[src/rtl/shift_ctrl.sv]
`default_nettype none
// ============================================================================
// Module      : shift_ctrl
// Description : Multi-cycle sequencer that steps a single-bit shift unit
//               N times, feeding its result back each cycle.
// Revision    : 1.0 - initial release
// ============================================================================
module shift_ctrl #(
    parameter int W     = 16,
    parameter int AMT_W = 4
) (
    input  logic             clk,
    input  logic             reset,
    input  logic             start,
    input  logic [1:0]       op,
    input  logic [AMT_W-1:0] amount,
    input  logic [W-1:0]     operand,
    output logic [W-1:0]     sh_in,
    output logic [1:0]       sh_op,
    input  logic [W-1:0]     sh_out,
    output logic             busy,
    output logic             done,
    output logic [W-1:0]     result
);

    typedef enum logic [1:0] {
        S_IDLE = 2'd0,
        S_RUN  = 2'd1,
        S_DONE = 2'd2
    } state_t;

    state_t           r_state;
    logic [W-1:0]     r_value;
    logic [AMT_W-1:0] r_count;
    logic [1:0]       r_sh_op;
    logic             r_busy;
    logic             r_done;

    // The stored op doubles as the shift-unit code: it is only non-zero in RUN.
    always_ff @(posedge clk) begin
        if (!reset) begin
            r_state <= S_IDLE;
            r_value <= '0;
            r_count <= '0;
            r_sh_op <= 2'b00;
            r_busy  <= 1'b0;
            r_done  <= 1'b0;
        end else begin
            case (r_state)
                S_IDLE: begin
                    r_done <= 1'b0;
                    if (start) begin
                        r_value <= operand;
                        r_count <= amount;
                        r_busy  <= 1'b1;
                        if (amount == '0 || op == 2'b00) begin
                            r_state <= S_DONE;
                            r_done  <= 1'b1;
                            r_sh_op <= 2'b00;
                        end else begin
                            r_state <= S_RUN;
                            r_sh_op <= op;
                        end
                    end
                end
                S_RUN: begin
                    r_value <= sh_out;
                    r_count <= r_count - AMT_W'(1);
                    if (r_count == AMT_W'(1)) begin
                        r_state <= S_DONE;
                        r_done  <= 1'b1;
                        r_sh_op <= 2'b00;
                    end
                end
                S_DONE: begin
                    r_state <= S_IDLE;
                    r_done  <= 1'b0;
                    r_busy  <= 1'b0;
                    r_sh_op <= 2'b00;
                end
                default: begin
                    r_state <= S_IDLE;
                    r_done  <= 1'b0;
                    r_busy  <= 1'b0;
                    r_sh_op <= 2'b00;
                end
            endcase
        end
    end

    assign sh_in  = r_value;
    assign result = r_value;
    assign sh_op  = r_sh_op;
    assign busy   = r_busy;
    assign done   = r_done;

endmodule
`default_nettype wire
[config.mk]
export PLATFORM = asap7
export DESIGN_NAME = shift_ctrl
export DESIGN_NICKNAME = d
export VERILOG_FILES = /design/src/rtl/shift_ctrl.sv
export SDC_FILE = /design/constraint.sdc
export NUM_CORES = 1
export LEC_CHECK = 0
export BUFFER_PORTS_ARGS = -buffer_cell BUFx2_ASAP7_75t_R
export CAP_MARGIN = 20
export CORE_AREA = 0.8 0.8 9.2 6.9
export CORNER = WC
export CTS_CLUSTER_SIZE = 28
export DETAILED_ROUTE_END_ITERATION = 10
export DIE_AREA = 0 0 10 7.7
export PLACE_DENSITY = 0.85
export SLEW_MARGIN = 30
export SYNTH_ARGS = -nofsm -noshare
export SYNTH_HDL_FRONTEND = slang
export SYNTH_SLANG_ARGS = --single-unit
[constraint.sdc]
# times in ps, capacitances in fF
create_clock -name clk -period 400 [get_ports clk]
set_input_delay 40 -clock clk [delete_from_list [all_inputs] [get_ports clk]]
set_output_delay 40 -clock clk [all_outputs]
set_load 10 [all_outputs]
* After elaboration in Yosys (flattened, before gate mapping)
Cells that the tools add are included.
** Storage, ports and cells
- Bits in registers :: 26
- Bits of input ports :: 41
- Output and inout bits :: 36
- Word-level logic and storage cells :: 38
** Cells by class
- Add/sub/neg operators :: 1
- Eq/ne operators :: 4
- Mux-type cells :: 18
- Bitwise logic cells :: 1
- Reduce and logical (&&, ||, !) cells :: 8
** Operator list (number)
- 16-bit one-hot mux with 2 select lines :: 1
- 16-bit 2-to-1 mux :: 1
- 2-bit 2-to-1 mux :: 6
- 2-bit one-hot mux with 2 select lines :: 2
- 4-bit one-hot mux with 2 select lines :: 1
- 2-bit AND reduction :: 3
- 4-bit by 1-bit equality test with 1-bit output, second input constant :: 1
- 2-bit logical NOT :: 2
- 4-bit logical NOT :: 1
- 1-bit 2-to-1 mux :: 4
- 4-bit 2-to-1 mux :: 1
- 2-bit inequality test, second input constant :: 2
- 1-bit one-hot mux with 2 select lines :: 2
- 4-bit by 1-bit subtractor with 4-bit output, second input constant :: 1
- 2-bit by 1-bit equality test with 1-bit output, second input constant :: 1
- 2-bit nonzero test :: 1
- 1-bit logical OR :: 1
- 1-bit inverter :: 1

* Depth between registers and ports, before layout
Gate-level depths: netlist (run 1).
- Depth after elaboration :: 5
- Mapped depth :: 7
- Gate-level depth less buffers :: 4

* Worst setup path before layout (run 1)
No wires, ideal clock.
- Path kind :: flip-flop to flip-flop
- Start point :: reg r_state[1]
- End point :: reg r_count[3]
- Setup time :: 8.2 ps
- Arrival time :: 321.1 ps
- Data required time :: 391.8 ps
- Path slack :: 70.7 ps
- Cell stages (with the launch flop) :: 7
- Buffers on the path :: 2
- Period minus slack after synthesis :: 329.3 ps
- Cell sequence :: DFFHQNx1 -> INVx2 -> BUFx3 -> AO21x1 -> AO21x1 -> OA211x2 -> BUFx3
** On the way
- Cells in the longest elaborated chain, start to end :: 3
- Elaborated cells between the ends (all ways) :: 6
- Those cells by class :: 2 x eq/ne; 1 x mux; 3 x reduce/logical
** RTL lines
- from (decl) :: line 32 : state_t r_state;
- from (signal assigned) :: line 42 : r_state <= S_IDLE;
- from (signal assigned) :: line 57 : r_state <= S_DONE;
- from (signal assigned) :: line 61 : r_state <= S_RUN;
- 2-bit by 1-bit equality test with 1-bit output or 2-bit logical NOT (tied branches) :: line 49 : case (r_state)
- 2-bit nonzero test (no source line) or 2-bit inequality test (tied branches)
- 2-bit AND reduction (no source line)
- to (signal assigned) :: line 54 : r_count <= amount;
- to (signal assigned) :: line 68 : r_count <= r_count - AMT_W'(1);
- to (decl) :: line 34 : logic [AMT_W-1:0] r_count;
Several ways; a longest one is shown, not always the timed one.
A chain may end at the register's enable or synchronous reset.

* Final worst setup path (run 1)
- Start point :: reg r_state[0]
- End point :: reg r_sh_op[0], in the netlist sh_op[0]
** On the way
- Cells in the longest elaborated chain, start to end :: 3
- Elaborated cells between the ends (all ways) :: 6
- Those cells by class :: 3 x eq/ne; 1 x mux; 2 x reduce/logical
** RTL lines
- 2-bit by 1-bit equality test with 1-bit output or 2-bit logical NOT (tied branches) :: line 49
- 2-bit inequality test (no source line)
- 2-bit AND reduction (no source line)
- to (signal assigned) :: line 62 : r_sh_op <= op;
- to (decl) :: line 35 : logic [1:0] r_sh_op;
Several ways; a longest one is shown, not always the timed one.

==> impl_metrics.toml, run 1 <==
[worst_setup_path]
worstPathArrival_ps = 429
critPathMaxFanout = 18
criticalPathCategory = "reg2reg"
required_ps = 462
critPathLaunchType = "flip-flop"
cpPeakStageDelay_ps = 115
slowest_stage = "DFFHQNx1"
critical_path.endpoint_type = "flip-flop"
path_cells = "BUFx2 > AND3x1 > OA211x2 > AND2x4 > AO32x1"

[clock_network]
cts_buffers = 3
htree_levels = 1
clk_latency_ps = 75
clk_pin_slew_worst_paths_ps = 69
clock-root-buffer = "BUFx2"
tritoncts = "built"
post_cts_resized = 0
clock_sinks = 26
clk_path_buf_depth = 2

[layout]
antennaDiodeCount = 0
seqCellArea_um2 = 7.58
multi_input_area_um2 = 10.5
final_common_cell = "BUFx2"
fillers = 279
drive_above_1_share = 0.567
final_nets = 287
area_growth_pct = 12.5
layout_common_cells = "85 x BUFx2, 26 x DFFHQNx1, 23 x INVx1, 21 x AO21x1, 18 x OA211x2"

[detailed_routing]
wl_per_cell_um = 1.61
via_count = 1789
routed_wl_um = 465
route.detailed.drc = 0
drt_iter0_markers = 16
drt_first_pass_iters = 3
postRouteAntennaNets = 0
post_drt_via_cell_ratio = 6.19

[flow_run]
maxCapViolCount = 0

[sta]
fin_crit_sh = 0.916
finalSetupTns_ps = 0
holdWs_ps = 12.4
clock.fmax_ghz = 2.73
final-hold-violation-count = 0
drv_slew = 0
worstMarginPinSlew_ps = 129
slew_headroom = 0.596
min_period_ps = 366
fin_skew_ps = 7.06
setup_violations = 0
rsz0062_at_grt = "false"

[floorplan]
die_width_um = 10
core_um2 = 49.7
start_util = 0.482
pin_count = 77
fp-row-count = 22
dieArea_um2 = 77.0
fp.dieH_um = 7.70

[synth]
synth.avg_cell_area_um2 = 0.116
syn-num-nets = 247
synthFlopType = "DFFHQNx1"
ys_ff_latch = 26
synth_area_leaders = "DFFHQNx1 32%, OA211x2 8.8%, AO21x1 7.7%"
yosysTopAreaCellShare = 0.316
synth_top_area_cell = "DFFHQNx1"
yosysWarnings = 1
synth_cell_type_count = 28
seq_area_frac_synth = 0.316
netlist_instances = 206
async_flop_share = 0
netlist_area_um2 = 24.0

[grt]
grt_pass1_wl_um = 759
grt_util_all_layers = 0.0757
grt_pass1_vias = 1726
grt_max_degree = 28
overflow = 0

[power_and_ir_drop]
p_leak_nw = 327
p_per_area_nw_per_um2 = 7430
irDropWorstVdd_mv = 2.75

[hold_path]
min_path_type = "in2reg"

[outcome]
status = "finished clean"

[placement]
port-buffer-count = 76
dpl.hpwl_um = 361
place.gp.congestion = 0.495
## Yosys cell counts (all sizes together) (2+ instances only)
cell type	instances
AND3	4
INV	26
AND4	2
OA211	18
OR2	16
OA22	2
DFFHQN	26
BUF	47
OA21	10
AO21	21
OR3	17
AND2	4
NAND2	4
AO32	2
OR4	2
## power by group
group / leakage, nW / switching (mW) / internal (mW)
Clock: 4.71 / 0.0182 / 0.00962
Combinational: 249 / 0.0629 / 0.0343
Sequential: 73.5 / 0.00399 / 0.0708
## state kept, by name, summed over array words and instances (netlist names)
name     count
busy         1
result      16
sh_op        2
done         1
r_state      2
r_count      4
## layout make-up
type	instances	share of cell area
multi-input cells	107	0.391
inverters	26	0.0460
repair buffers	82	0.222
flip-flops and latches	26	0.281
clock buffers	4	0.0124
well taps	44	0.0476
## cells by family after synthesis
logic type | after synthesis | share of synthesized area
flops | 26 | 0.316
buf+inv | 73 | 0.244
compound gates | 56 | 0.247
simple gates | 51 | 0.192
## through the flow
stage	area [µm²]	total power [mW]	setup WS [ps]	instances	util
finish	26.9	0.200	33.5	289	0.542
global route	26.9	0.207	23.8	289	0.542
CTS	26.9	0.201	35.3	289	0.542
detailed placement	26.5	0.175	41.0	283	0.532
global placement	26.5	0.174	43.8	283	0.532
floorplan	24.0	0.172	70.7	206	-
## worst max-delay path: cells and delay by family (launching register included)
kind | cells | cell delay [ps]
AO/OA/AOI/OAI | 2 | 79
AND/OR/NAND/NOR | 2 | 79
buffers and inverters | 1 | 76
flip-flops | 1 | 115
## worst paths after layout
path,from,to,slack (ps),cells past startpoint
max,r_state[0],sh_op[0],34,5
min,op[1],sh_op[1],12,3
max reg2reg,r_state[0],sh_op[0],34,5
min reg2reg,busy,busy,96,2
## timing repair
item / CTS / global route
endpoints found under the setup margin: 0 / 0
hold buffers: 2 / 0
hold endpoints to repair: 2 / 0
setup buffers: 0 / 0
## routing by layer
layer	wire (µm)	up-vias	GRT usage	part of all wire
M1	-	736	-	-
M2	190	887	0.181	0.41
M3	180	135	0.127	0.39
M4	68	31	0.0423	0.15
M5	25	0	0.0210	0.054
M6	0	0	0	0
M7	0	-	0	0
Note: power is estimated with default switching activity, not from simulation.
==> run 2: changes to the inputs <==
CORE_AREA = 1.2 1.2 9.6 7.3   (was 0.8 0.8 9.2 6.9)
DIE_AREA = 0 0 10.8 8.5   (was 0 0 10 7.7)
PLACE_DENSITY = 0.9   (was 0.85)
==> run 2 against run 1 <==
  * Wire length rose by 8.2%
  * Sequential power about the same
  * Largest power group unchanged
  * Global-route usage down 1.0 points
  * Sequential share of layout area increased by 0.11 points
  * Clock power decreased by 15%
  * Critical path depth is the same
  * Highest routed layer unchanged
  * Die area is 19% higher
  * Register-to-register slack better by 18 ps
==> impl_metrics.toml, run 2 (synthesis gave the netlist of run 1 again) <==
[outcome]
status = "finished clean"

[layout]
final_common_cell = "BUFx2"
final_util = 0.543
final_nets = 287
layout_common_cells = "84 x BUFx2, 26 x DFFHQNx1, 23 x INVx1, 21 x AO21x1, 18 x OA211x2"
antennaDiodeCount = 0
area_growth_pct = 12.1
largest_reg_flops = 16
drive_above_1_share = 0.566

[sta]
setup_violations = 0
fin_skew_ps = 7.85
fin_crit_sh = 0.871
worstMarginPinSlew_ps = 136
drv_slew = 0
min_period_ps = 348
final-hold-violation-count = 0
clock.fmax_ghz = 2.87
rsz0062_at_grt = "false"
slew_headroom = 0.574
finalSetupTns_ps = 0

[placement]
port-buffer-count = 76
dpl.hpwl_um = 391
place.gp.congestion = 0.512

[grt]
grt_pass1_vias = 1732
grt_util_all_layers = 0.0656
overflow = 0
grt_pass1_wl_um = 768
grt_max_degree = 28

[clock_network]
htree_levels = 1
cts_buffers = 3
holdBufCountCts = 2
clock_sinks = 26
clock-root-buffer = "BUFx2"
cts_setup_buffers = 0
clk_path_buf_depth = 2
tritoncts = "built"
post_cts_resized = 0
clk_latency_ps = 75
clk_pin_slew_worst_paths_ps = 64

[floorplan]
die_width_um = 10.8
start_util = 0.485
fp-row-count = 22
pin_count = 77
core_um2 = 49.4
dieArea_um2 = 91.8
fp.dieH_um = 8.50

[hold_path]
min_path_type = "in2reg"
min_from = "op[0]"

[power_and_ir_drop]
p_per_area_nw_per_um2 = 7310
p_leak_nw = 326
irDropWorstVdd_mv = 2.45

[detailed_routing]
wl_per_cell_um = 1.75
drt_first_pass_iters = 3
postRouteAntennaNets = 0
via_count = 1791
route.detailed.drc = 0
drt_iter0_markers = 56
routed_wl_um = 503
post_drt_via_cell_ratio = 6.22

[worst_setup_path]
critPathLaunchType = "flip-flop"
reg2reg_from = "r_state[0]"
critical_path.endpoint_type = "flip-flop"
worstPathArrival_ps = 408
startpoint = "r_state[0]"
required_ps = 460
critPathMaxFanout = 18
criticalPathCategory = "reg2reg"

[flow_run]
maxCapViolCount = 0
## run 2: cell types whose count changed in the layout (fill, tap and decap cells not counted)
cell / delta
BUFx3: +1
BUFx4f: -1
BUFx2: -1
## run 2: worst paths after layout
kind	to	cells past startpoint	slack [ps]
max reg2reg	sh_op[1]	5	52
max	sh_op[1]	5	52
min	sh_op[0]	3	16
min reg2reg	busy	2	98
## run 2: stage by stage
| step | hold WS [ps] | std cells | power [mW] | setup slack [ps] | instance area [µm²] |
|---|---|---|---|---|---|
| floorplan | 75.0 | 206 | 0.172 | 70.7 | 24.0 |
| global placement | 81.2 | 283 | 0.174 | 59.8 | 26.5 |
| detailed placement | 82.1 | 283 | 0.175 | 55.9 | 26.5 |
| CTS | 14.9 | 288 | 0.197 | 50.5 | 26.8 |
| global route | 12.0 | 288 | 0.202 | 37.2 | 26.8 |
| finish | 16.4 | 288 | 0.196 | 51.6 | 26.8 |
## run 2: final cells by class
cell class | instances | area, µm²
fill | 282 | 22.6
clock buffer | 3 | 0.219
multi-input combinational | 107 | 10.5
sequential | 26 | 7.58
timing repair buffer | 82 | 5.99
tap | 44 | 1.28
inverter | 26 | 1.24
## run 2: worst max-delay path: stages, from the launching register on
cell,delay [ps]
DFFHQNx1,115
BUFx3,65
AND3x1,45
OA211x2,44
AND2x4,29
AO32x1,36
## run 2: report_power, final
part | internal, mW | leakage, nW | switching, mW | total, mW
Sequential | 0.0708 | 73.5 | 0.00385 | 0.0747
Clock | 0.00611 | 2.83 | 0.0176 | 0.0237
Combinational | 0.0344 | 249 | 0.0632 | 0.0979
Total | 0.111 | 326 | 0.0847 | 0.196
## run 2: metal layers
layer | track usage | up-vias | routed length [µm]
M7 | 0 | - | 0
M6 | 0 | 0 | 0
M5 | 0.0201 | 0 | 31
M4 | 0.0496 | 31 | 85
M3 | 0.111 | 126 | 188
M2 | 0.143 | 899 | 198
M1 | - | 735 | -
==> run 3: changes to the inputs <==
CORE_AREA = 1.2 1.2 10.2 7.7   (was 1.2 1.2 9.6 7.3)
DIE_AREA = 0 0 11.4 8.9   (was 0 0 10.8 8.5)
PLACE_DENSITY = 0.81   (was 0.9)
==> run 3 against run 2 <==
  * Combinational power barely moved
  * Critical path type unchanged
  * Highest routed layer unchanged
  * Global-route usage decreased by 0.53 points
  * Wire length rose by 2.0%
==> impl_metrics.toml, run 3 (synthesis gave the netlist of run 1 again) <==
[outcome]
status = "finished clean"

[sta]
setup_violations = 0
min_period_ps = 351
holdWs_ps = 12.0
worstMarginPinSlew_ps = 132
final-hold-violation-count = 0
clock.fmax_ghz = 2.85
fin_crit_sh = 0.878
finalSetupTns_ps = 0
drv_slew = 0
fin_skew_ps = 6.78
rsz0062_at_grt = "false"
slew_headroom = 0.587
worst_slack_ps = 48.7

[worst_setup_path]
worstSetupEndpoint = "sh_op[1]"
reg2reg_from = "r_state[0]"
critical_path.endpoint_type = "flip-flop"
required_ps = 463
r2r-end = "sh_op[1]"
critPathMaxFanout = 27
worstPathArrival_ps = 414
criticalPathCategory = "reg2reg"
rr_worst_depth = 5
startpoint = "r_state[0]"
critPathLaunchType = "flip-flop"
r2r_setup_slack_ps = 49

[power_and_ir_drop]
p_leak_nw = 328
p_per_area_nw_per_um2 = 7430
switching_share = 0.426
seq_power_share = 0.372
p_comb_frac = 0.487
irDropWorstVdd_mv = 3.01
power_frac_clock = 0.140
p_int_mw = 0.115
switchingPower_mw = 0.0854
power_mw = 0.201

[grt]
grt_pass1_wl_um = 800
grt_max_degree = 28
grt_pass1_vias = 1667
grt_util_all_layers = 0.0602
overflow = 0

[layout]
area_growth_pct = 12.7
largest_reg_flops = 16
final_area_um2 = 27.0
final_nets = 286
antennaDiodeCount = 0
final_common_cell = "BUFx2"
final_util = 0.488
layout_common_cells = "82 x BUFx2, 26 x DFFHQNx1, 23 x INVx1, 21 x AO21x1, 18 x OA211x2"
drive_above_1_share = 0.566
finalNonFillerCells = 290

[clock_network]
clk_path_buf_depth = 2
htree_levels = 1
post_cts_resized = 0
holdBufCountCts = 2
tritoncts = "built"
clk_latency_ps = 75
cts_setup_buffers = 0
cts_buffers = 3
clk_pin_slew_worst_paths_ps = 70
clock-root-buffer = "BUFx2"
clock_sinks = 26

[flow_run]
maxCapViolCount = 0

[placement]
pre_cts_slack_ps = 55.0
dp.cells = 284
dpl.hpwl_um = 403
dpl-instance-area_um2 = 26.5
port-buffer-count = 76
place.gp.congestion = 0.511

[detailed_routing]
postRouteAntennaNets = 0
drt_first_pass_iters = 2
via_count = 1829
drt_iter0_markers = 44
wl_per_cell_um = 1.77
post_drt_via_cell_ratio = 6.31
routed_wl_um = 513
route.detailed.drc = 0

[floorplan]
die_width_um = 11.4
core_um2 = 55.3
fp.dieH_um = 8.90
start_util = 0.433
dieArea_um2 = 101
fp-row-count = 23
pin_count = 77

[hold_path]
min_path_type = "in2reg"
run 3: cell types whose count changed in the layout (fill, tap and decap cells not counted):
| cell | delta |
|---|---|
| BUFx5 | +1 |
| BUFx4f | +1 |
| BUFx2 | -2 |
run 3: critical path, stage by stage, from the launching register on:
cell      delay (ps)
DFFHQNx1         112
BUFx5             69
AND3x1            44
OA211x2           44
AND2x4            29
AO32x1            36
run 3: power by group through the flow:
| stage | Sequential (mW) | Clock (mW) | Combinational [mW] |
|---|---|---|---|
| after global routing | 0.0752 | 0.0295 | 0.101 |
| final | 0.0747 | 0.0282 | 0.0977 |
| after floorplan | 0.0765 | 0 | 0.0953 |
| after global placement | 0.0771 | 0 | 0.0974 |
| after CTS | 0.0747 | 0.0286 | 0.0984 |
| after detailed placement | 0.0772 | 0 | 0.0980 |
run 3: final cells by class:
type,instances,area [µm²]
tap,46,1.34
clock buffer,4,0.335
timing repair buffer,81,5.96
sequential,26,7.58
multi-input combinational,107,10.5
fill,318,28.3
inverter,26,1.24
run 3: metal layers:
| layer | share of wire | GRT usage | vias to the layer above | wire length (µm) |
|---|---|---|---|---|
| M1 | - | - | 734 | - |
| M2 | 0.44 | 0.153 | 912 | 224 |
| M3 | 0.36 | 0.0949 | 159 | 187 |
| M4 | 0.16 | 0.0343 | 24 | 80 |
| M5 | 0.041 | 0.0117 | 0 | 21 |
| M6 | 0 | 0 | 0 | 0 |
| M7 | 0 | 0 | - | 0 |
run 3: how the worst min path moves through the flow:
stage | cells past startpoint | slack (ps) | to | startpoint
after floorplan | 2 | 75 | sh_op[0] | op[0]
after global placement | 2 | 81 | sh_op[1] | op[1]
after detailed placement | 2 | 82 | sh_op[0] | op[0]
after CTS | 3 | 12 | sh_op[0] | op[0]
after global routing | 3 | 11 | sh_op[1] | op[1]
final | 3 | 12 | sh_op[1] | op[1]
